This design was run with modified .lib files in place of the original ASAP7 PDK's. Gate delays, capacitances and power were changed (see the excerpt below), so these are not the results of the original ASAP7. The PDK's .lef, .gds and wire RC files are unchanged.

**config.mk**
```make
export PLATFORM = asap7
export DESIGN_NAME = discrete_range_sample_sequencer
export DESIGN_NICKNAME = d
export VERILOG_FILES = /design/src/rtl/discrete_range_sample_sequencer_pkg.sv /design/src/rtl/galois_lfsr32.sv /design/src/rtl/discrete_range_sample_sequencer.sv
export SDC_FILE = /design/constraint.sdc
export NUM_CORES = 1
export LEC_CHECK = 0
export BC_NLDM_LIB_FILES = /design/modified/asap7sc7p5t_AO_RVT_FF_nldm_211120.lib /design/modified/asap7sc7p5t_INVBUF_RVT_FF_nldm_220122.lib /design/modified/asap7sc7p5t_OA_RVT_FF_nldm_211120.lib /design/modified/asap7sc7p5t_SIMPLE_RVT_FF_nldm_211120.lib /design/modified/asap7sc7p5t_SEQ_RVT_FF_nldm_220123.lib
export BUFFER_PORTS_ARGS = -buffer_cell BUFx3_ASAP7_75t_R
export CORE_UTILIZATION = 40
export CORNER = BC
export DETAILED_ROUTE_END_ITERATION = 7
export PLACE_DENSITY = 0.72
export SLEW_MARGIN = 20
export SYNTH_ARGS = -nofsm -noshare
export SYNTH_HDL_FRONTEND = slang
export SYNTH_SLANG_ARGS = --single-unit
```
**constraint.sdc**
```tcl
# times in ps, capacitances in fF
create_clock -name in_clock -period 380 [get_ports in_clock]
set_input_delay 38 -clock in_clock [delete_from_list [all_inputs] [get_ports in_clock]]
set_output_delay 38 -clock in_clock [all_outputs]
set_load 5 [all_outputs]
```
**src/rtl/discrete_range_sample_sequencer_pkg.sv**
```systemverilog
// Shared types and constants for the discrete range samplers: FSM states, LFSR taps and the
// default widths the randomizer and the sequencer must agree on.
package discrete_range_sample_sequencer_pkg;

    localparam int unsigned DefaultValueWidth        = 8;
    localparam int unsigned DefaultIndexWidth        = 2;
    localparam int unsigned DefaultNumVariables      = 4;
    localparam int unsigned DefaultRandomizerLatency = 1;
    localparam int unsigned DefaultMaxRetries        = 8;

    localparam logic [31:0] LfsrTaps       = 32'h80200003;
    localparam logic [31:0] LfsrResetValue = 32'h1;

    typedef enum logic [2:0] {
        StIdle,
        StRequest,
        StWait,
        StDraw,
        StWrite,
        StDone
    } sampler_state_e;

    // Right-shifting Galois step: the bit shifted out folds the tap mask back in.
    function automatic logic [31:0] lfsr_next(input logic [31:0] state);
        return (state >> 1) ^ (state[0] ? LfsrTaps : 32'h0);
    endfunction

endpackage

```
**src/rtl/galois_lfsr32.sv**
```systemverilog
// 32-bit Galois LFSR with seed load; advances only when asked, so callers own the draw cadence.
module galois_lfsr32
    import discrete_range_sample_sequencer_pkg::*;
(
    input  logic        in_clock,
    input  logic        in_reset,
    input  logic        in_advance,
    input  logic        in_load,
    input  logic [31:0] in_seed,
    output logic [31:0] out_state
);

    logic [31:0] r_state;

    // An all-zero state would lock up the register, so a zero seed falls back to the reset value.
    always_ff @(posedge in_clock or negedge in_reset) begin
        if (!in_reset) begin
            r_state <= LfsrResetValue;
        end else if (in_load) begin
            r_state <= (in_seed == 32'h0) ? LfsrResetValue : in_seed;
        end else if (in_advance) begin
            r_state <= lfsr_next(r_state);
        end
    end

    assign out_state = r_state;

endmodule

```
**src/rtl/discrete_range_sample_sequencer.sv**
```systemverilog
// Walks every integer variable of one MCMC sweep: asks the randomizer for a range, draws a
// uniform value in it by masked rejection sampling, and writes the value to the store.
module discrete_range_sample_sequencer
    import discrete_range_sample_sequencer_pkg::*;
#(
    parameter int unsigned MAX_BIT_WIDTH_OF_INTEGER_VARIABLE = DefaultValueWidth,
    parameter int unsigned MAX_BIT_WIDTH_OF_VARIABLES_INDEX  = DefaultIndexWidth,
    parameter int unsigned NUMBER_OF_VARIABLES               = DefaultNumVariables,
    parameter int unsigned RANDOMIZER_LATENCY                = DefaultRandomizerLatency,
    parameter int unsigned MAX_RETRIES                       = DefaultMaxRetries
) (
    input  logic                                         in_clock,
    input  logic                                         in_reset,
    input  logic                                         in_start,
    input  logic                                         in_seed_load,
    input  logic [31:0]                                  in_seed,
    output logic                                         out_randomizer_enable,
    output logic [MAX_BIT_WIDTH_OF_VARIABLES_INDEX-1:0]  out_variable_index,
    input  logic [MAX_BIT_WIDTH_OF_INTEGER_VARIABLE-1:0] in_range_start,
    input  logic [MAX_BIT_WIDTH_OF_INTEGER_VARIABLE-1:0] in_range_end,
    input  logic                                         in_range_equal,
    output logic                                         out_write_enable,
    output logic [MAX_BIT_WIDTH_OF_VARIABLES_INDEX-1:0]  out_write_index,
    output logic [MAX_BIT_WIDTH_OF_INTEGER_VARIABLE-1:0] out_write_value,
    output logic                                         out_busy,
    output logic                                         out_done,
    output logic                                         out_error
);

    localparam int unsigned W      = MAX_BIT_WIDTH_OF_INTEGER_VARIABLE;
    localparam int unsigned IDX    = MAX_BIT_WIDTH_OF_VARIABLES_INDEX;
    localparam int unsigned LatW   = $clog2(RANDOMIZER_LATENCY + 1);
    localparam int unsigned RetryW = $clog2(MAX_RETRIES + 1);

    localparam logic [IDX-1:0]    LastIndex = IDX'(NUMBER_OF_VARIABLES - 1);
    localparam logic [RetryW-1:0] LastRetry = RetryW'(MAX_RETRIES - 1);
    localparam logic [LatW-1:0]   LatLoad   = LatW'(RANDOMIZER_LATENCY);

    // Smear the highest set bit downwards to get the smallest 2^k-1 covering the span.
    function automatic logic [W:0] smear_mask(input logic [W:0] span);
        logic [W:0] m;
        m = span;
        for (int s = 1; s <= int'(W); s = s * 2) begin
            m = m | (m >> s);
        end
        return m;
    endfunction

    sampler_state_e    r_state;
    logic [IDX-1:0]    r_index;
    logic [LatW-1:0]   r_lat_cnt;
    logic [RetryW-1:0] r_retry;
    logic [W-1:0]      r_start;
    logic [W-1:0]      r_end;
    logic              r_equal;
    logic              r_rand_en;
    logic              r_write_en;
    logic [IDX-1:0]    r_write_index;
    logic [W-1:0]      r_write_value;
    logic              r_busy;
    logic              r_done;
    logic              r_error;

    logic [31:0]       w_lfsr;
    logic [W:0]        w_span;
    logic [W:0]        w_mask;
    logic [W:0]        w_cand;
    logic              w_trivial;
    logic              w_invalid;
    logic              w_accept;
    logic              w_advance;
    logic              w_seed_load;
    logic              w_draw_done;
    logic              w_draw_error;
    logic [W-1:0]      w_draw_value;
    logic              w_unused_lfsr;

    assign w_span      = {r_end[W-1], r_end} - {r_start[W-1], r_start};
    assign w_mask      = smear_mask(w_span);
    assign w_cand      = w_lfsr[W:0] & w_mask;
    assign w_trivial   = r_equal || (w_span == '0);
    assign w_invalid   = $signed(r_end) < $signed(r_start);
    assign w_accept    = (w_cand <= w_span);
    assign w_advance   = (r_state == StDraw) && !w_trivial && !w_invalid;
    assign w_seed_load = (r_state == StIdle) && in_seed_load;

    assign w_unused_lfsr = ^w_lfsr[31:W+1];

    // Outcome of the current DRAW attempt; only meaningful while r_state == StDraw.
    always_comb begin
        w_draw_done  = 1'b0;
        w_draw_error = 1'b0;
        w_draw_value = r_start;
        if (w_trivial) begin
            w_draw_done = 1'b1;
        end else if (w_invalid) begin
            w_draw_done  = 1'b1;
            w_draw_error = 1'b1;
        end else if (w_accept) begin
            w_draw_done  = 1'b1;
            w_draw_value = r_start + w_cand[W-1:0];
        end else if (r_retry == LastRetry) begin
            w_draw_done  = 1'b1;
            w_draw_error = 1'b1;
        end
    end

    galois_lfsr32 u_lfsr (
        .in_clock   (in_clock),
        .in_reset   (in_reset),
        .in_advance (w_advance),
        .in_load    (w_seed_load),
        .in_seed    (in_seed),
        .out_state  (w_lfsr)
    );

    always_ff @(posedge in_clock or negedge in_reset) begin
        if (!in_reset) begin
            r_state       <= StIdle;
            r_index       <= '0;
            r_lat_cnt     <= '0;
            r_retry       <= '0;
            r_start       <= '0;
            r_end         <= '0;
            r_equal       <= 1'b0;
            r_rand_en     <= 1'b0;
            r_write_en    <= 1'b0;
            r_write_index <= '0;
            r_write_value <= '0;
            r_busy        <= 1'b0;
            r_done        <= 1'b0;
            r_error       <= 1'b0;
        end else begin
            r_rand_en  <= 1'b0;
            r_write_en <= 1'b0;
            r_done     <= 1'b0;
            unique case (r_state)
                StIdle: begin
                    if (in_start) begin
                        r_index   <= '0;
                        r_error   <= 1'b0;
                        r_busy    <= 1'b1;
                        r_rand_en <= 1'b1;
                        r_state   <= StRequest;
                    end
                end
                StRequest: begin
                    r_lat_cnt <= LatLoad;
                    r_state   <= StWait;
                end
                StWait: begin
                    r_lat_cnt <= r_lat_cnt - LatW'(1);
                    if (r_lat_cnt == LatW'(1)) begin
                        r_start <= in_range_start;
                        r_end   <= in_range_end;
                        r_equal <= in_range_equal;
                        r_retry <= '0;
                        r_state <= StDraw;
                    end
                end
                StDraw: begin
                    if (w_draw_done) begin
                        r_write_en    <= 1'b1;
                        r_write_index <= r_index;
                        r_write_value <= w_draw_value;
                        r_error       <= r_error | w_draw_error;
                        r_state       <= StWrite;
                    end else begin
                        r_retry <= r_retry + RetryW'(1);
                    end
                end
                StWrite: begin
                    if (r_index == LastIndex) begin
                        r_busy  <= 1'b0;
                        r_done  <= 1'b1;
                        r_state <= StDone;
                    end else begin
                        r_index   <= r_index + IDX'(1);
                        r_rand_en <= 1'b1;
                        r_state   <= StRequest;
                    end
                end
                StDone: begin
                    r_state <= StIdle;
                end
                default: begin
                    r_state <= StIdle;
                end
            endcase
        end
    end

    assign out_randomizer_enable = r_rand_en;
    assign out_variable_index    = r_index;
    assign out_write_enable      = r_write_en;
    assign out_write_index       = r_write_index;
    assign out_write_value       = r_write_value;
    assign out_busy              = r_busy;
    assign out_done              = r_done;
    assign out_error             = r_error;

endmodule

```
**asap7_excerpts/config.mk**
```make
# From asap7/config.mk (excerpt)
# The design's config.mk overrides what is set with ?=.
export DONT_USE_CELLS          = *x1p*_ASAP7* *xp*_ASAP7*
export DONT_USE_CELLS          += SDF* ICG*
export MIN_ROUTING_LAYER       ?= M2
export MIN_CLK_ROUTING_LAYER   ?= M4
export MAX_ROUTING_LAYER       ?= M7
```
**asap7_excerpts/tech.lef**
```lef
# From asap7/lef/asap7_tech_1x_201209.lef (excerpt)
LAYER M2
  TYPE ROUTING ;
  DIRECTION HORIZONTAL ;
  WIDTH 0.018 ;
  PITCH 0.045 0.036 ;
END M2
LAYER M3
  TYPE ROUTING ;
  DIRECTION VERTICAL ;
  PITCH 0.036 ;
  WIDTH 0.018 ;
END M3
LAYER M4
  TYPE ROUTING ;
  DIRECTION HORIZONTAL ;
  PITCH 0.048 ;
  WIDTH 0.024 ;
END M4
LAYER M5
  TYPE ROUTING ;
  DIRECTION VERTICAL ;
  PITCH 0.048 ;
  WIDTH 0.024 ;
END M5
LAYER M6
  TYPE ROUTING ;
  DIRECTION HORIZONTAL ;
  PITCH 0.064 ;
  WIDTH 0.032 ;
END M6
LAYER M7
  TYPE ROUTING ;
  DIRECTION VERTICAL ;
  PITCH 0.064 ;
  WIDTH 0.032 ;
  TYPE ROUTING ;
  DIRECTION VERTICAL ;
END M7
# From asap7/lef/asap7sc7p5t_28_R_1x_220121a.lef (excerpt)
SITE asap7sc7p5t
  CLASS CORE ;
  SIZE 0.054 BY 0.270 ;
END asap7sc7p5t
```
**asap7_excerpts/setRC.tcl**
```tcl
# From asap7/setRC.tcl (excerpt)
# kohm/um and fF/um, for estimates until the routed wires are extracted.
set_layer_rc -layer M2 -resistance 4.62311E-02 -capacitance 1.84542E-01
set_layer_rc -layer M3 -resistance 3.63251E-02 -capacitance 1.53955E-01
set_layer_rc -layer M4 -resistance 2.03083E-02 -capacitance 1.89434E-01
set_layer_rc -layer M5 -resistance 1.93005E-02 -capacitance 1.71593E-01
set_layer_rc -layer M6 -resistance 1.18619E-02 -capacitance 1.76146E-01
set_layer_rc -layer M7 -resistance 1.25311E-02 -capacitance 1.47030E-01
set_wire_rc -signal -resistance 3.23151E-02 -capacitance 1.73323E-01
set_wire_rc -clock -resistance 5.13971E-02 -capacitance 1.44549E-01
```
**asap7_excerpts/modified/cells.lib**
```liberty
/* modified .lib: these are not the original PDK's values */
/* An excerpt, not the whole library; the values are the modified ones that the flow read. Cells:
   for some kinds of gate, the type with the most total area after synthesis (run 1). Some cells of
   the worst setup path after layout (run 1) are included. Delay tables are given for some arcs of
   that path, cut to the rows and columns near its slews and loads. Where several tables fit an
   arc's edges, the slowest sets its delay; tables that set no delay on this path are left out.
   Further tables are examples, with their first few index points only. All files have the units and
   conditions of the first. Other cells, attributes and tables are omitted. */
/* /design/modified/asap7sc7p5t_AO_RVT_FF_nldm_211120.lib (modified) */
library (asap7sc7p5t_AO_RVT_FF_nldm_211120) {
  delay_model : table_lookup;
  capacitive_load_unit (1,ff);
  leakage_power_unit : "1pW";
  time_unit : "1ps";
  voltage_unit : "1V";
  nom_voltage : 0.77;
  lu_table_template (delay_template_7x7_x1) {
    variable_1 : input_net_transition;
    variable_2 : total_output_net_capacitance;
  }
  power_lut_template (power_template_7x7_x1) {
    variable_1 : input_transition_time;
    variable_2 : total_output_net_capacitance;
  }
  cell (AO21x1_ASAP7_75t_R) {
    area : 0.08748;
    leakage_power () {
      value : 78.7345;
    }
    pin (Y) {
      direction : output;
      function : "(A1 * A2) + (B)";
      internal_power () {
        related_pin : "B";
        when : "(!A1 * !A2)";
        rise_power (power_template_7x7_x1) {
          index_1 ("5, 10");
          index_2 ("0.72, 1.44");
          values ( \
            "0.110861, 0.116076", \
            "0.105538, 0.10983" \
          );
        }
      }
    }
    pin (A1) {
      direction : input;
      capacitance : 0.465006;
    }
    pin (A2) {
      direction : input;
      capacitance : 0.47563;
    }
    pin (B) {
      direction : input;
      capacitance : 0.475847;
    }
  }
  cell (AO22x2_ASAP7_75t_R) {
    area : 0.1458;
    pin (Y) {
      direction : output;
      function : "(A1 * A2) + (B1 * B2)";
      timing () {
        related_pin : "B1";
        timing_sense : positive_unate;
        timing_type : combinational;
        when : "(!A1 * A2 * B2)";
        cell_fall (delay_template_7x7_x1) {
          index_1 ("5, 10, 20");
          index_2 ("1.44, 2.88, 5.76");
          values ( \
            "19.9701, 22.6458, 27.0541", \
            "21.4706, 24.146, 28.5666", \
            "24.8569, 27.5146, 31.9339" \
          );
        }
      }
    }
    pin (A1) {
      direction : input;
      capacitance : 0.429528;
    }
    pin (A2) {
      direction : input;
      capacitance : 0.466832;
    }
    pin (B1) {
      direction : input;
      capacitance : 0.457036;
    }
    pin (B2) {
      direction : input;
      capacitance : 0.486574;
    }
  }
}
/* /design/modified/asap7sc7p5t_INVBUF_RVT_FF_nldm_220122.lib (modified) */
library (asap7sc7p5t_INVBUF_RVT_FF_nldm_211120) {
  lu_table_template (delay_template_7x7_x1) {
    variable_1 : input_net_transition;
    variable_2 : total_output_net_capacitance;
  }
  cell (BUFx2_ASAP7_75t_R) {
    area : 0.0729;
    leakage_power () {
      value : 82.6297;
    }
    pin (Y) {
      direction : output;
      function : "A";
      timing () {
        related_pin : "A";
        timing_sense : positive_unate;
        timing_type : combinational;
        cell_rise (delay_template_7x7_x1) {
          index_1 ("5, 10, 20");
          index_2 ("1.44, 2.88");
          values ( \
            "7.44314, 8.78456", \
            "8.3375, 9.6755", \
            "9.92247, 11.2521" \
          );
        }
      }
    }
    pin (A) {
      direction : input;
      capacitance : 0.455863;
    }
  }
  cell (INVx1_ASAP7_75t_R) {
    area : 0.04374;
    leakage_power () {
      value : 29.3546;
    }
    pin (Y) {
      direction : output;
      function : "!A";
      timing () {
        related_pin : "A";
        timing_sense : negative_unate;
        timing_type : combinational;
        cell_rise (delay_template_7x7_x1) {
          index_1 ("5, 10, 20");
          index_2 ("0.72, 1.44, 2.88");
          values ( \
            "3.4492, 4.76071, 7.32886", \
            "4.43076, 5.87751, 8.43409", \
            "5.81985, 7.74158, 10.7698" \
          );
        }
      }
    }
    pin (A) {
      direction : input;
      capacitance : 0.567484;
    }
  }
}
/* /design/modified/asap7sc7p5t_OA_RVT_FF_nldm_211120.lib (modified) */
library (asap7sc7p5t_OA_RVT_FF_nldm_211120) {
  lu_table_template (delay_template_7x7_x1) {
    variable_1 : input_net_transition;
    variable_2 : total_output_net_capacitance;
  }
  cell (OA211x2_ASAP7_75t_R) {
    area : 0.11664;
    pin (Y) {
      direction : output;
      function : "(A1 * B * C) + (A2 * B * C)";
      timing () {
        related_pin : "B";
        timing_sense : positive_unate;
        timing_type : combinational;
        when : "(A1 * A2 * C)";
        cell_fall (delay_template_7x7_x1) {
          index_1 ("10, 20");
          index_2 ("1.44, 2.88, 5.76, 11.52");
          values ( \
            "29.0553, 32.1322, 37.0367, 45.2389", \
            "32.402, 35.4832, 40.3896, 48.649" \
          );
        }
      }
    }
    pin (A1) {
      direction : input;
      capacitance : 0.449168;
    }
    pin (A2) {
      direction : input;
      capacitance : 0.473448;
    }
    pin (B) {
      direction : input;
      capacitance : 0.362724;
    }
    pin (C) {
      direction : input;
      capacitance : 0.371227;
    }
  }
  cell (OA21x2_ASAP7_75t_R) {
    area : 0.10206;
    leakage_power () {
      value : 84.059;
    }
    pin (Y) {
      direction : output;
      function : "(A1 * B) + (A2 * B)";
    }
    pin (A1) {
      direction : input;
      capacitance : 0.513236;
    }
    pin (A2) {
      direction : input;
      capacitance : 0.538247;
    }
    pin (B) {
      direction : input;
      capacitance : 0.528146;
    }
  }
}
/* /design/modified/asap7sc7p5t_SIMPLE_RVT_FF_nldm_211120.lib (modified) */
library (asap7sc7p5t_SIMPLE_RVT_FF_nldm_250407) {
  lu_table_template (delay_template_7x7) {
    variable_1 : input_net_transition;
    variable_2 : total_output_net_capacitance;
  }
  power_lut_template (power_template_7x7) {
    variable_1 : input_transition_time;
    variable_2 : total_output_net_capacitance;
  }
  cell (AND2x2_ASAP7_75t_R) {
    area : 0.08748;
    cell_leakage_power : 74.9394;
    leakage_power () {
      value : 74.9394;
    }
    pin (Y) {
      direction : output;
      function : "(A * B)";
    }
    pin (A) {
      direction : input;
      capacitance : 0.554216;
    }
    pin (B) {
      direction : input;
      capacitance : 0.565471;
    }
  }
  cell (AND3x1_ASAP7_75t_R) {
    area : 0.08748;
    pin (Y) {
      direction : output;
      function : "(A * B * C)";
      timing () {
        related_pin : "B";
        timing_sense : positive_unate;
        timing_type : combinational;
        cell_fall (delay_template_7x7) {
          index_1 ("10, 20, 40");
          index_2 ("0.72, 1.44");
          values ( \
            "8.99618, 10.3842", \
            "10.9182, 12.3407", \
            "13.5542, 15.0292" \
          );
        }
      }
    }
    pin (A) {
      direction : input;
      capacitance : 0.640256;
    }
    pin (B) {
      direction : input;
      capacitance : 0.600198;
    }
    pin (C) {
      direction : input;
      capacitance : 0.632509;
    }
  }
  cell (FAx1_ASAP7_75t_R) {
    area : 0.20412;
    pin (CON) {
      direction : output;
      function : "(!A * !B) + (!A * !CI) + (!B * !CI)";
    }
    pin (SN) {
      direction : output;
      function : "(A * B * !CI) + (A * !B * CI) + (!A * B * CI) + (!A * !B * !CI)";
      timing () {
        related_pin : "A";
        timing_sense : non_unate;
        timing_type : combinational;
        cell_fall (delay_template_7x7) {
          index_1 ("5, 10");
          index_2 ("0.72, 1.44, 2.88");
          values ( \
            "16.4135, 21.934, 32.8708", \
            "17.222, 22.7647, 33.7177" \
          );
        }
      }
    }
    pin (A) {
      direction : input;
      capacitance : 2.08415;
    }
    pin (B) {
      direction : input;
      capacitance : 2.28682;
    }
    pin (CI) {
      direction : input;
      capacitance : 1.68432;
    }
  }
  cell (MAJx2_ASAP7_75t_R) {
    area : 0.13122;
    cell_leakage_power : 108.554;
    leakage_power () {
      value : 108.554;
    }
    pin (Y) {
      direction : output;
      function : "(A * B) + (A * C) + (B * C)";
    }
    pin (A) {
      direction : input;
      capacitance : 0.673291;
    }
    pin (B) {
      direction : input;
      capacitance : 1.27571;
    }
    pin (C) {
      direction : input;
      capacitance : 1.0986;
    }
  }
  cell (NAND2x1_ASAP7_75t_R) {
    area : 0.08748;
    cell_leakage_power : 41.623;
    leakage_power () {
      value : 41.623;
    }
    pin (Y) {
      direction : output;
      function : "(!A) + (!B)";
      timing () {
        related_pin : "A";
        timing_sense : negative_unate;
        timing_type : combinational;
        cell_rise (delay_template_7x7) {
          index_1 ("5, 10");
          index_2 ("0.72, 1.44");
          values ( \
            "6.04885, 7.61062", \
            "7.3273, 8.8984" \
          );
        }
      }
      internal_power () {
        related_pin : "B";
        rise_power (power_template_7x7) {
          index_1 ("5, 10, 20");
          index_2 ("0.72, 1.44");
          values ( \
            "0.230503, 0.252014", \
            "0.210232, 0.228896", \
            "0.203066, 0.214231" \
          );
        }
      }
    }
    pin (A) {
      direction : input;
      capacitance : 1.21925;
    }
    pin (B) {
      direction : input;
      capacitance : 1.22102;
    }
  }
  cell (NOR2x1_ASAP7_75t_R) {
    area : 0.08748;
    cell_leakage_power : 41.7443;
    leakage_power () {
      value : 41.7443;
    }
    pin (Y) {
      direction : output;
      function : "(!A * !B)";
      timing () {
        related_pin : "A";
        timing_sense : negative_unate;
        timing_type : combinational;
        cell_rise (delay_template_7x7) {
          index_1 ("5, 10, 20");
          index_2 ("0.72, 1.44, 2.88");
          values ( \
            "5.14832, 6.5817, 9.3852", \
            "6.07307, 7.5522, 10.3697", \
            "7.26445, 9.02797, 12.1587" \
          );
        }
      }
    }
    pin (A) {
      direction : input;
      capacitance : 1.1766;
    }
    pin (B) {
      direction : input;
      capacitance : 1.19253;
    }
  }
  cell (OR3x1_ASAP7_75t_R) {
    area : 0.08748;
    cell_leakage_power : 48.0524;
    leakage_power () {
      value : 48.0524;
    }
    pin (Y) {
      direction : output;
      function : "(A) + (B) + (C)";
      timing () {
        related_pin : "A";
        timing_sense : positive_unate;
        timing_type : combinational;
        cell_fall (delay_template_7x7) {
          index_1 ("5, 10");
          index_2 ("1.44, 2.88, 5.76");
          values ( \
            "19.741, 23.8239, 30.9145", \
            "20.914, 25.0032, 32.0979" \
          );
        }
      }
    }
    pin (A) {
      direction : input;
      capacitance : 0.529493;
    }
    pin (B) {
      direction : input;
      capacitance : 0.496681;
    }
    pin (C) {
      direction : input;
      capacitance : 0.523477;
    }
  }
  cell (TIEHIx1_ASAP7_75t_R) {
    area : 0.04374;
    cell_leakage_power : 0.467017;
    leakage_power () {
      value : 0.467017;
    }
    pin (H) {
      direction : output;
      function : "1";
    }
  }
  cell (XNOR2x2_ASAP7_75t_R) {
    area : 0.16038;
    cell_leakage_power : 78.7262;
    leakage_power () {
      value : 78.7262;
    }
    pin (Y) {
      direction : output;
      function : "(A * B) + (!A * !B)";
      timing () {
        related_pin : "A";
        timing_sense : non_unate;
        timing_type : combinational;
        cell_rise (delay_template_7x7) {
          index_1 ("5, 10");
          index_2 ("1.44, 2.88");
          values ( \
            "14.7221, 16.3319", \
            "15.5424, 17.1561" \
          );
        }
      }
    }
    pin (A) {
      direction : input;
      capacitance : 1.04977;
    }
    pin (B) {
      direction : input;
      capacitance : 0.98391;
    }
  }
}
/* /design/modified/asap7sc7p5t_SEQ_RVT_FF_nldm_220123.lib (modified) */
library (asap7sc7p5t_SEQ_RVT_FF_nldm_220123) {
  lu_table_template (delay_template_7x7) {
    variable_1 : input_net_transition;
    variable_2 : total_output_net_capacitance;
  }
  power_lut_template (passive_power_template_7x1) {
    variable_1 : input_transition_time;
  }
  cell (DFFASRHQNx1_ASAP7_75t_R) {
    area : 0.37908;
    leakage_power () {
      value : 116.309;
    }
    pin (QN) {
      direction : output;
      function : "IQN";
      timing () {
        related_pin : "CLK";
        timing_sense : non_unate;
        timing_type : rising_edge;
        cell_rise (delay_template_7x7) {
          index_1 ("10, 20");
          index_2 ("0.72, 1.44, 2.88");
          values ( \
            "29.6134, 32.3408, 36.8317", \
            "31.6984, 34.4261, 38.9166" \
          );
        }
      }
    }
    pin (CLK) {
      direction : input;
      capacitance : 0.432711;
      internal_power () {
        when : "(!D * !RESETN * !SETN * !QN)";
        rise_power (passive_power_template_7x1) {
          index_1 ("5, 10");
          values ( \
            "0.270945, 0.267025" \
          );
        }
      }
    }
    pin (D) {
      direction : input;
      capacitance : 0.536149;
    }
    pin (RESETN) {
      direction : input;
      capacitance : 0.690502;
    }
    pin (SETN) {
      direction : input;
      capacitance : 1.00144;
    }
    ff (IQN,IQNN) {
      clear : "!SETN";
      clocked_on : "CLK";
      next_state : "!D";
      preset : "!RESETN";
    }
  }
}
```
(results with the modified .lib)
# Yosys cells after proc, flatten, opt, wreduce, memory -nomap -nowiden
# Cells that the tools add are included.
# op_classes
add_sub_neg	5
order_cmp	2
eq_ne	12
n_mux	39
bitwise	7
n_reduce_logical	21
# op_table
operator	count
32-bit 2-to-1 mux	4
32-bit zero test	1
31-bit by 32-bit XOR with 32-bit output	1
8-bit 2-to-1 mux	3
1-bit 2-to-1 mux	17
3-bit one-hot mux with 5 select lines	1
3-bit AND reduction	5
3-bit 2-to-1 mux	4
2-bit inequality test (second input constant)	6
2-bit nonzero test	5
9-bit AND	1
9-bit less-or-equal comparator	1
9-bit zero test	1
9-bit by 1-bit OR with 9-bit output	1
9-bit by 5-bit OR with 9-bit output	1
9-bit by 7-bit OR with 9-bit output	1
9-bit by 8-bit OR with 9-bit output	1
8-bit by 8-bit subtractor with 9-bit output	1
8-bit adder	1
8-bit less-than comparator	1
4-bit 2-to-1 mux	2
1-bit one-hot mux with 2 select lines	4
4-bit one-hot mux with 2 select lines	1
3-bit by 2-bit equality test with 1-bit output (second input constant)	2
other kinds (15)	20
# word_totals
regBits	74
out_inout_bits	17
wordCells	101

# Longest topological paths before layout
# Gate-level depths: netlist (run 1).
# depth
depth_word	13
depth_mapped	21
depth_no_buf	19

# Cells and area by module
# From an unflattened synthesis (run 1), not the netlist that was laid out.
# hier_totals
cells_unflattened	593
hier_area_um2	78.105
# by_module_without_submodules
mod	instances	cells_per_inst	area_each_um2
discrete_range_sample_sequencer	1	400	52.240
galois_lfsr32	1	193	25.865

# Worst setup path before layout (run 1)
# No wires, ideal clock.
# synth_timing
kind	register to register
from	reg r_start[3]
to	reg r_retry[2]
arrival_ps	379.5
path_slack_ps	-11.1
stages_incl_launch_ff	19
path_cell_list	DFFASRHQNx1 -> BUFx2 -> INVx1 -> AO222x2 -> OR3x1 -> AND3x1 -> INVx1 -> MAJx2 -> MAJx2 -> FAx1 -> AO21x1 -> AO22x1 -> AO221x1 -> OR4x1 -> OA211x2 -> AND2x2 -> OR3x1 -> OR4x1 -> OAI21x1
# synth_via
elab_chain_cells	12
word_cells_on_any_way	15
# synth_rtl
item	line_no	source
start, declared	discrete_range_sample_sequencer.sv:53	logic [W-1:0] r_start;
start signal, assigned	discrete_range_sample_sequencer.sv:154	r_start <= in_range_start;
8-bit by 8-bit subtractor with 9-bit output	discrete_range_sample_sequencer.sv:78	assign w_span = {r_end[W-1], r_end} - {r_start[W-1], r_start};
9-bit by 8-bit OR with 9-bit output	discrete_range_sample_sequencer.sv:44	m = m | (m >> s);
9-bit by 7-bit OR with 9-bit output	discrete_range_sample_sequencer.sv:44	
9-bit by 5-bit OR with 9-bit output	discrete_range_sample_sequencer.sv:44	
9-bit by 1-bit OR with 9-bit output	discrete_range_sample_sequencer.sv:44	
9-bit AND	discrete_range_sample_sequencer.sv:80	assign w_cand = w_lfsr[W:0] & w_mask;
9-bit less-or-equal comparator	discrete_range_sample_sequencer.sv:83	assign w_accept = (w_cand <= w_span);
1-bit 2-to-1 mux	discrete_range_sample_sequencer.sv:99	end else if (w_accept) begin
1-bit 2-to-1 mux	discrete_range_sample_sequencer.sv:96	end else if (w_invalid) begin
1-bit 2-to-1 mux (*)	discrete_range_sample_sequencer.sv:94	if (w_trivial) begin
2-bit inequality test (no line) (*)	--	
3-bit AND reduction (no line) (*)	--	
end signal, assigned	discrete_range_sample_sequencer.sv:169	r_retry <= r_retry + RetryW'(1);
end, declared	discrete_range_sample_sequencer.sv:52	logic [RetryW-1:0] r_retry;
# Every way passes the cells marked *; elsewhere a longest branch is shown, timed or not.
# A chain may end at the register's enable or synchronous reset.

# Worst setup path in the final report (run 1)
# layout_timing
from	reg r_start[2]
to	reg r_retry[2]
# Same word-level chain as after synthesis.

# Cells and area after synthesis (run 1), for the excerpt's cell types
# synth_cell_usage
lib_cell	count	total_area_um2
DFFASRHQNx1	74	28.052
NAND2x1	49	4.287
AO21x1	46	4.024
INVx1	73	3.193
OA21x2	30	3.062
XNOR2x2	17	2.726
BUFx2	37	2.697
OA211x2	16	1.866
AND2x2	20	1.750
OR3x1	18	1.575
NOR2x1	16	1.400
AND3x1	13	1.137
MAJx2	8	1.050
FAx1	2	0.408
TIEHIx1	1	0.044
types not in the excerpt (24)	129	17.015
all cells	549	74.285

# Cell delays on the worst setup path of the routed design (run 1)
# Loads are pin plus wire capacitance. Wire resistance can move a delay away from a plain table lookup.
# layout_path_start
kind	register to register
launch_clock_arrival_ps	26.5
# layout_arcs
lib_cell	pins	edges	input_wire_delay_ps	input_slew_ps	fanout	output_load_fF	cell_delay_ps
DFFASRHQNx1	CLK to QN	rise to rise	0.0	10.0	2	2.24	34.8
INVx3	A to Y	rise to fall	0.1	18.3	5	4.11	6.1
AO222x2	A1 to Y	fall to fall	0.2	8.0	1	0.67	30.9
OR3x1	A to Y	fall to fall	0.1	9.7	2	1.44	20.8
AND3x1	B to Y	fall to fall	0.2	11.8	1	0.68	9.3
INVx1	A to Y	fall to rise	0.1	4.3	1	0.71	3.3
MAJx2	A to Y	rise to rise	0.1	4.0	1	0.84	9.4
MAJx2	A to Y	rise to rise	0.1	4.5	1	2.12	10.8
FAx1	A to SN	rise to fall	0.1	6.9	2	1.12	19.7
AO21x1	A1 to Y	fall to fall	0.0	16.1	1	0.58	18.1
AO22x2	B1 to Y	fall to fall	0.0	7.0	2	1.53	20.7
AO221x1	C to Y	fall to fall	0.1	9.1	4	3.58	32.2
OR4x1	A to Y	fall to fall	0.2	25.2	2	1.78	29.4
OA211x2	B to Y	fall to fall	0.2	15.2	5	3.23	34.4
AND2x2	A to Y	fall to fall	0.2	17.0	2	1.13	13.2
OR3x1	A to Y	fall to fall	0.1	4.7	5	3.99	26.4
OR4x1	B to Y	fall to fall	0.2	24.3	1	1.30	28.7
OAI21x1	B to Y	fall to rise	0.2	12.7	1	0.60	6.4
# layout_path_end
arrival_ps	383.1
required_ps	394.5
path_slack_ps	11.4

(results with the modified .lib)
==> flow_summary.ini, run 1 <==
[run_status]
status = completed

[detailed_routing]
vias = 5343
first_pass_iters = 4
drc = 0
totalWireLength_mm = 1.48
drt-initial-drc-count = 133
routed_via_density = 6.78
detail-route-antenna-nets = 0
wl_per_cell_um = 1.88

[grt]
use_m2_pct = 17.4
m4_usage_pct = 2.17
grt.total_usage_pct = 7.57
grt_pass1_wl_mm = 2.42
grt_overflow = 0
grt_start_max_net_pins = 75
grt_pass1_vias = 5072
m3_usage_pct = 14.6
busiest_layer = M2

[layout]
synthToLayoutAreaGrowth_pct = 17.1
layout_commonest_cell = BUFx3
diodes = 0
n_fill_cell = 933
drive_gt1_share_pct = 35.2
nets = 738
final_cell_mix = BUFx3 (90), DFFASRHQNx1 (74), TIEHIx1 (74), INVx1 (71), NAND2x1 (48)

[die]
die-width_um = 15.6
io_pins = 70
die_h_um = 15.6
die-area_um2 = 244
start_util_pct = 40.6
core-area_um2 = 183
rows = 50

[worst_setup_path]
worstPathMaxFanout = 5
required_ps = 395
worstSetupPathType = flop to flop
r2r-start = r_start[2]$_DFFE_PN0P_
crit_path_start_kind = flop
critPathArrivalTime_ps = 383
r2r_end = r_retry[2]$_DFFE_PN0P_
worstSetupEndpointType = flop
reg2reg_depth = 17
reg2reg_slack_ps = 11

[timing]
min_period_ps = 369
slew_headroom_pct = 59.5
finalMaxSlewViolations = 0
finalCritPeriodShare_pct = 97.0
max_freq_mhz = 2710
clock_skew_ps = 2.20
finalHoldViolations = 0
tightest_slew_ps = 130
setup_viol = 0
hold_slack_ps = 19.0

[clock_tree]
clkSlewWorstSetupHoldPaths_ps = 10
cts_num_sinks = 74
cts_made_buffers = 9
clk_latency_ps = 27
cts_hold_buf = 0
cts_setup_buffers = 0
clock-root-buffer = BUFx4
cts_tree = built
htreeDepth = 3
cts_max_path_buffers = 2
ctsResizeCount = 0

[synth]
ys.flop_type = DFFASRHQNx1
synth_seq_cells = 74
synth_area_um2 = 74.3
ys_types = 39
synth.avg_cell_area_um2 = 0.135
yosysSeqAreaShare_pct = 37.8
synth_warnings = 1
ys_async_sr_fraction_pct = 100
netlist_instances = 549

[worst_hold_path]
hold_class = primary input to asynchronous set/reset pin

[flow_run]
drv_cap = 0

[placed_design]
gp_congestion = 0.567
io_buffers = 69
hpwl_mm = 1.14
stage by stage:
step	cells	setup WS (ps)	instance area, um^2	setup TNS [ps]	utilization (%)
final	788	11.4	87.0	0	47.5
after global routing	788	-0.158	87.0	-0.158	47.5
after CTS	786	6.70	86.8	0	47.5
after detailed placement	770	9.58	85.2	0	46.6
after global placement	770	13.1	85.2	0	46.6
after floorplan	622	-5.66	77.7	-10.1	-
worst max-delay path, cell delays in order (launching register included):
cell	delay [ps]
DFFASRHQNx1	35
INVx3	6
AO222x2	31
OR3x1	21
AND3x1	9
INVx1	3
MAJx2	9
MAJx2	11
FAx1	20
AO21x1	18
AO22x2	21
AO221x1	32
OR4x1	29
OA211x2	34
AND2x2	13
OR3x1	26
OR4x1	29
OAI21x1	6
flip-flops by register name (all words and copies together) (netlist names):
register,flops
r_state,3
out_busy,1
out_done,1
r_end,8
out_randomizer_enable,1
out_variable_index,2
r_start,8
r_equal,1
out_write_value,8
r_retry,4
out_error,1
u_lfsr.out_state,32
out_write_enable,1
out_write_index,2
r_lat_cnt,1
how the worst max path moves through the flow:
stage | endpoint | depth (start not counted) | from
floorplan | r_retry[2]$_DFFE_PN0P_ | 18 | r_start[1]$_DFFE_PN0P_
global placement | r_retry[2]$_DFFE_PN0P_ | 17 | r_start[2]$_DFFE_PN0P_
detailed placement | r_retry[2]$_DFFE_PN0P_ | 17 | r_start[2]$_DFFE_PN0P_
CTS | r_retry[2]$_DFFE_PN0P_ | 17 | r_start[2]$_DFFE_PN0P_
global route | r_retry[2]$_DFFE_PN0P_ | 17 | r_start[2]$_DFFE_PN0P_
finish | r_retry[2]$_DFFE_PN0P_ | 17 | r_start[2]$_DFFE_PN0P_
kinds of logic (layout without fill, tap and decap cells):
kind of cell / Yosys count / after routing / share of synthesized area [%]
adder cells (fa/ha/maj): 10 / 10 / 1.96
AO/OA/AOI/OAI: 167 / 167 / 26.9
other: 1 / 74 / 0.0589
AND/OR/NAND/NOR: 154 / 154 / 19.0
flip-flops: 74 / 74 / 37.8
buffers and inverters: 116 / 182 / 8.56
XOR/XNOR: 27 / 27 / 5.83
layout make-up:
type | instances | area [um^2] | area share, %
clock buffer | 11 | 1.15 | 1.32
inverter | 76 | 3.41 | 3.92
tap | 100 | 2.92 | 3.35
clock inverter | 5 | 0.452 | 0.520
sequential | 74 | 28.1 | 32.2
multi-input combinational | 358 | 39.9 | 45.9
tie | 74 | 3.24 | 3.72
timing repair buffer | 90 | 7.87 | 9.05
metal layers:
metal  vias up  wire length, um
M1        2062                -
M2        2941              577
M3         281              709
M4          59              124
M5           0               66
M6           0                0
M7           -                0
synthesized netlist by cell type (all sizes together) (3+ instances only):
library cell | count | area, um^2
OA31 | 4 | 0.875
AOI211 | 4 | 0.700
AO31 | 3 | 0.700
INV | 76 | 3.37
BUF | 40 | 2.99
OR4 | 10 | 1.02
NAND2 | 49 | 4.29
MAJ | 8 | 1.05
AND2 | 20 | 1.75
OR3 | 18 | 1.57
AND3 | 13 | 1.14
XNOR2 | 17 | 2.73
OA21 | 30 | 3.06
AO221 | 8 | 1.17
AO211 | 4 | 0.933
AOI21 | 17 | 1.98
AND4 | 5 | 0.510
OR5 | 5 | 0.583
AO21 | 46 | 4.02
OR2 | 14 | 1.22
DFFASRHQN | 74 | 28.1
OAI21 | 6 | 0.700
OA211 | 16 | 1.87
NOR2 | 16 | 1.40
AO22 | 23 | 3.02
XOR2 | 10 | 1.60
Power of run 1 is left out: the tool's default activity adds up to more than one toggle a clock period on the data nets, which glitch-free logic cannot reach.
==> run 2: changes to the inputs <==
Settings changed: CORE_ASPECT_RATIO from default to 0.5.
(results with the modified .lib)
==> flow_summary.ini, run 2 (same netlist as run 1, synthesis figures left out) <==
[run_status]
status = completed

[detailed_routing]
detail-route-antenna-nets = 0
totalWireLength_mm = 1.49
wl_per_cell_um = 1.98
drt-initial-drc-count = 140
routed_via_density = 7.12
first_pass_iters = 2
vias = 5377
drc = 0

[die]
rows = 35
die_h_um = 11.6
io_pins = 70
die-width_um = 21.3
start_util_pct = 40.9
core-area_um2 = 182
die-area_um2 = 248

[timing]
tightest_slew_ps = 113
min_period_ps = 363
rsz0062_at_grt = false
setup_ws_ps = 17.4
finalHoldViolations = 0
setup_viol = 0
slew_headroom_pct = 64.8
finalCritPeriodShare_pct = 95.4
clock_skew_ps = 2.52
max_freq_mhz = 2760
finalMaxSlewViolations = 0

[layout]
n_fill_cell = 931
layout_commonest_cell = BUFx3
regArea_um2 = 28.1
largest_reg_flops = 32
fin_cells = 755
multi_input_area_um2 = 39.9
synthToLayoutAreaGrowth_pct = 15.8
final_cell_mix = BUFx3 (87), DFFASRHQNx1 (74), TIEHIx1 (74), INVx1 (71), NAND2x1 (48)
diodes = 0
drive_gt1_share_pct = 34.9
nets = 735

[clock_tree]
cts_setup_buffers = 0
cts_made_buffers = 9
clock-root-buffer = BUFx4
clk_latency_ps = 27
cts_hold_buf = 0
ctsResizeCount = 0
cts_tree = built
cts_num_sinks = 74
cts_max_path_buffers = 2
clkSlewWorstSetupHoldPaths_ps = 14
htreeDepth = 3

[worst_setup_path]
reg2reg_depth = 17
required_ps = 395
critPathArrivalTime_ps = 378
worstSetupPathType = flop to flop
r2r_end = r_retry[2]$_DFFE_PN0P_
reg2reg_slack_ps = 17
critPathLaunch = r_start[2]$_DFFE_PN0P_
r2r-start = r_start[2]$_DFFE_PN0P_
worstSetupEndpointType = flop
crit_end = r_retry[2]$_DFFE_PN0P_
worstPathMaxFanout = 5
crit_path_start_kind = flop

[grt]
grt_overflow = 0
grt.total_usage_pct = 7.41
grt_pass1_wl_mm = 2.39
grt_start_max_net_pins = 75
grt_pass1_vias = 5007

[placed_design]
io_buffers = 69
hpwl_mm = 1.16
gp_congestion = 0.605
placed_cells = 739
dp_worst_setup_slack_ps = 19.9

[worst_hold_path]
hold_class = primary input to asynchronous set/reset pin

[flow_run]
drv_cap = 0
## run 2: changes by cell type in the layout (fill, tap and decap cells not counted)
cell and change:
BUFx3 -3, BUFx4f -2, CKINVDCx5p33 +1, INVx2 +1
INVx5 -1, INVx6 +1
## run 2: worst min-delay path by stage
stage | slack (ps) | cells after the start | start | to
4_1_cts | 20 | 1 | in_reset | u_lfsr.out_state[19]$_DFFE_PN0P_
2_1_floorplan | 18 | 0 | in_reset | u_lfsr.out_state[0]$_DFFE_PN1P_
3_5_place_dp | 30 | 1 | r_retry[2]$_DFFE_PN0P_ | r_retry[2]$_DFFE_PN0P_
5_1_grt | 20 | 1 | in_reset | u_lfsr.out_state[27]$_DFFE_PN0P_
6_report | 18 | 1 | in_reset | u_lfsr.out_state[27]$_DFFE_PN0P_
3_3_place_gp | 30 | 1 | r_retry[2]$_DFFE_PN0P_ | r_retry[2]$_DFFE_PN0P_
## run 2: critical path, cell delays in order, from the launching register on
cell,delay (ps)
DFFASRHQNx1,35
INVx3,6
AO222x2,31
OR3x1,21
AND3x1,9
INVx1,3
MAJx2,9
MAJx2,11
FAx1,21
AO21x1,18
AO22x2,21
AO221x1,25
OR4x1,26
OA211x2,39
AND2x2,14
OR3x1,26
OR4x1,29
OAI21x1,7
## run 2: per-stage QoR
step / instance area, um^2 / hold WS (ps) / util [%] / setup TNS (ps)
after floorplan: 77.7 / 18.1 / - / -10.1
after global placement: 84.3 / 29.8 / 46.4 / 0
after detailed placement: 84.3 / 30.4 / 46.4 / 0
after CTS: 86.0 / 19.9 / 47.4 / 0
after global routing: 86.0 / 19.7 / 47.4 / 0
final: 86.0 / 17.6 / 47.4 / 0
## run 2: area by class of cell
class | instances | area share, %
clock buffer | 9 | 1.07
sequential | 74 | 32.6
tie | 74 | 3.76
tap | 70 | 2.37
inverter | 76 | 3.97
timing repair buffer | 87 | 8.85
clock inverter | 7 | 0.983
multi-input combinational | 358 | 46.4
## run 2: routing by layer
metal	global-route usage, %	wire (um)	vias up
M5	1.92	48	0
M3	13.4	660	300
M2	18.7	641	2962
M4	2.33	143	59
M6	0	0	0
M7	0	0	-
M1	-	-	2056
Power of run 2 is left out for the same reason.
==> run 3: changes to the inputs <==
==> constraint.sdc (replaced) <==
# times in ps, capacitances in fF
create_clock -name in_clock -period 380 [get_ports in_clock]
set_input_delay 0 -clock in_clock [delete_from_list [all_inputs] [get_ports in_clock]]
set_output_delay 0 -clock in_clock [all_outputs]
set_load 5 [all_outputs]
(results with the modified .lib)
==> flow_summary.ini, run 3 (same netlist as run 1, synthesis figures left out) <==
[worst_setup_path]
crit_path_start_kind = flop
worstSetupPathType = flop to flop
reg2reg_depth = 17
worstPathMaxFanout = 5
worstSetupEndpointType = flop
r2r_end = r_retry[2]$_DFFE_PN0P_
r2r-start = r_start[2]$_DFFE_PN0P_
critPathArrivalTime_ps = 378
reg2reg_slack_ps = 17
required_ps = 395

[layout]
n_fill_cell = 951
final_cell_mix = BUFx2 (109), BUFx3 (87), DFFASRHQNx1 (74), TIEHIx1 (74), INVx1 (71)
drive_gt1_share_pct = 43.8
final_area_um2 = 94.0
synthToLayoutAreaGrowth_pct = 26.5
nets = 844
final_util_pct = 51.7
layout_commonest_cell = BUFx2
fin_cells = 864
diodes = 0
largest_reg_flops = 32

[timing]
max_freq_mhz = 2750
hold_slack_ps = -0.450
rsz0062_at_grt = false
slew_headroom_pct = 67.4
clock_skew_ps = 2.22
setup_viol = 0
finalCritPeriodShare_pct = 95.6
tightest_slew_ps = 104
min_period_ps = 363
finalMaxSlewViolations = 0
finalHoldViolations = 3

[grt]
grt_pass1_vias = 5561
grt_pass1_wl_mm = 2.60
grt.total_usage_pct = 8.01
grt_overflow = 0
grt_start_max_net_pins = 58

[placed_design]
placed_cells = 739
gp_congestion = 0.605
hpwl_mm = 1.16
io_buffers = 69
place_area_um2 = 84.3

[detailed_routing]
drt-initial-drc-count = 133
drc = 0
totalWireLength_mm = 1.60
routed_via_density = 6.75
first_pass_iters = 4
wl_per_cell_um = 1.86
vias = 5828
detail-route-antenna-nets = 0

[clock_tree]
cts_max_path_buffers = 2
clk_latency_ps = 28
ctsResizeCount = 0
cts_setup_buffers = 0
cts_tree = built
cts_hold_buf = 109
cts_made_buffers = 9
clkSlewWorstSetupHoldPaths_ps = 11
htreeDepth = 3
cts_num_sinks = 74
clock-root-buffer = BUFx4

[flow_run]
drv_cap = 0

[run_status]
status = finished, violations left
violations = negative hold slack

[die]
rows = 35
core-area_um2 = 182
die-area_um2 = 248
start_util_pct = 40.9
die-width_um = 21.3
die_h_um = 11.6
io_pins = 70

[worst_hold_path]
hold_class = primary input to asynchronous set/reset pin
run 3: cell types whose count changed in the layout (fill, tap and decap cells not counted), sizes merged:
| cell | before | now |
|---|---|---|
| BUF | 96 | 205 |
run 3: stage by stage:
| stage | setup TNS [ps] | worst slack (ps) |
|---|---|---|
| global route | 0 | 8.02 |
| finish | 0 | 16.8 |
| detailed placement | 0 | 19.9 |
| CTS | 0 | 18.4 |
| floorplan | -10.1 | -5.66 |
| global placement | 0 | 23.3 |
run 3: metal layers:
metal,part of all wire [%],wire [um],track usage (%),vias up
M5,3.6,58,2.22,0
M6,0,0,0,0
M2,42,671,19.9,3189
M1,-,-,-,2274
M7,0,0,0,-
M3,45,726,15.0,305
M4,9.2,147,2.12,60
run 3: worst max path at each step:
stage	from	endpoint	slack (ps)	cells past startpoint
2_1_floorplan	r_start[1]$_DFFE_PN0P_	r_retry[2]$_DFFE_PN0P_	-6	18
3_3_place_gp	r_start[2]$_DFFE_PN0P_	r_retry[2]$_DFFE_PN0P_	23	17
3_5_place_dp	r_start[2]$_DFFE_PN0P_	r_retry[2]$_DFFE_PN0P_	20	17
4_1_cts	r_start[2]$_DFFE_PN0P_	r_retry[2]$_DFFE_PN0P_	18	17
5_1_grt	r_start[2]$_DFFE_PN0P_	r_retry[2]$_DFFE_PN0P_	8	17
6_report	r_start[2]$_DFFE_PN0P_	r_retry[2]$_DFFE_PN0P_	17	17
run 3: final cells by class:
type	count	area [um^2]	area share [%]
tie	74	3.24	3.44
clock buffer	9	0.919	0.978
timing repair buffer	196	15.6	16.6
sequential	74	28.1	29.9
multi-input combinational	358	39.9	42.5
tap	70	2.04	2.17
clock inverter	7	0.846	0.900
inverter	76	3.41	3.63
run 3: worst max-delay path, stage by stage (launching register included):
cell	delay, ps
DFFASRHQNx1	35
INVx3	6
AO222x2	31
OR3x1	21
AND3x1	9
INVx1	3
MAJx2	9
MAJx2	11
FAx1	21
AO21x1	18
AO22x2	21
AO221x1	25
OR4x1	26
OA211x2	39
AND2x2	14
OR3x1	26
OR4x1	29
OAI21x1	7
Power of run 3 is left out for the same reason.
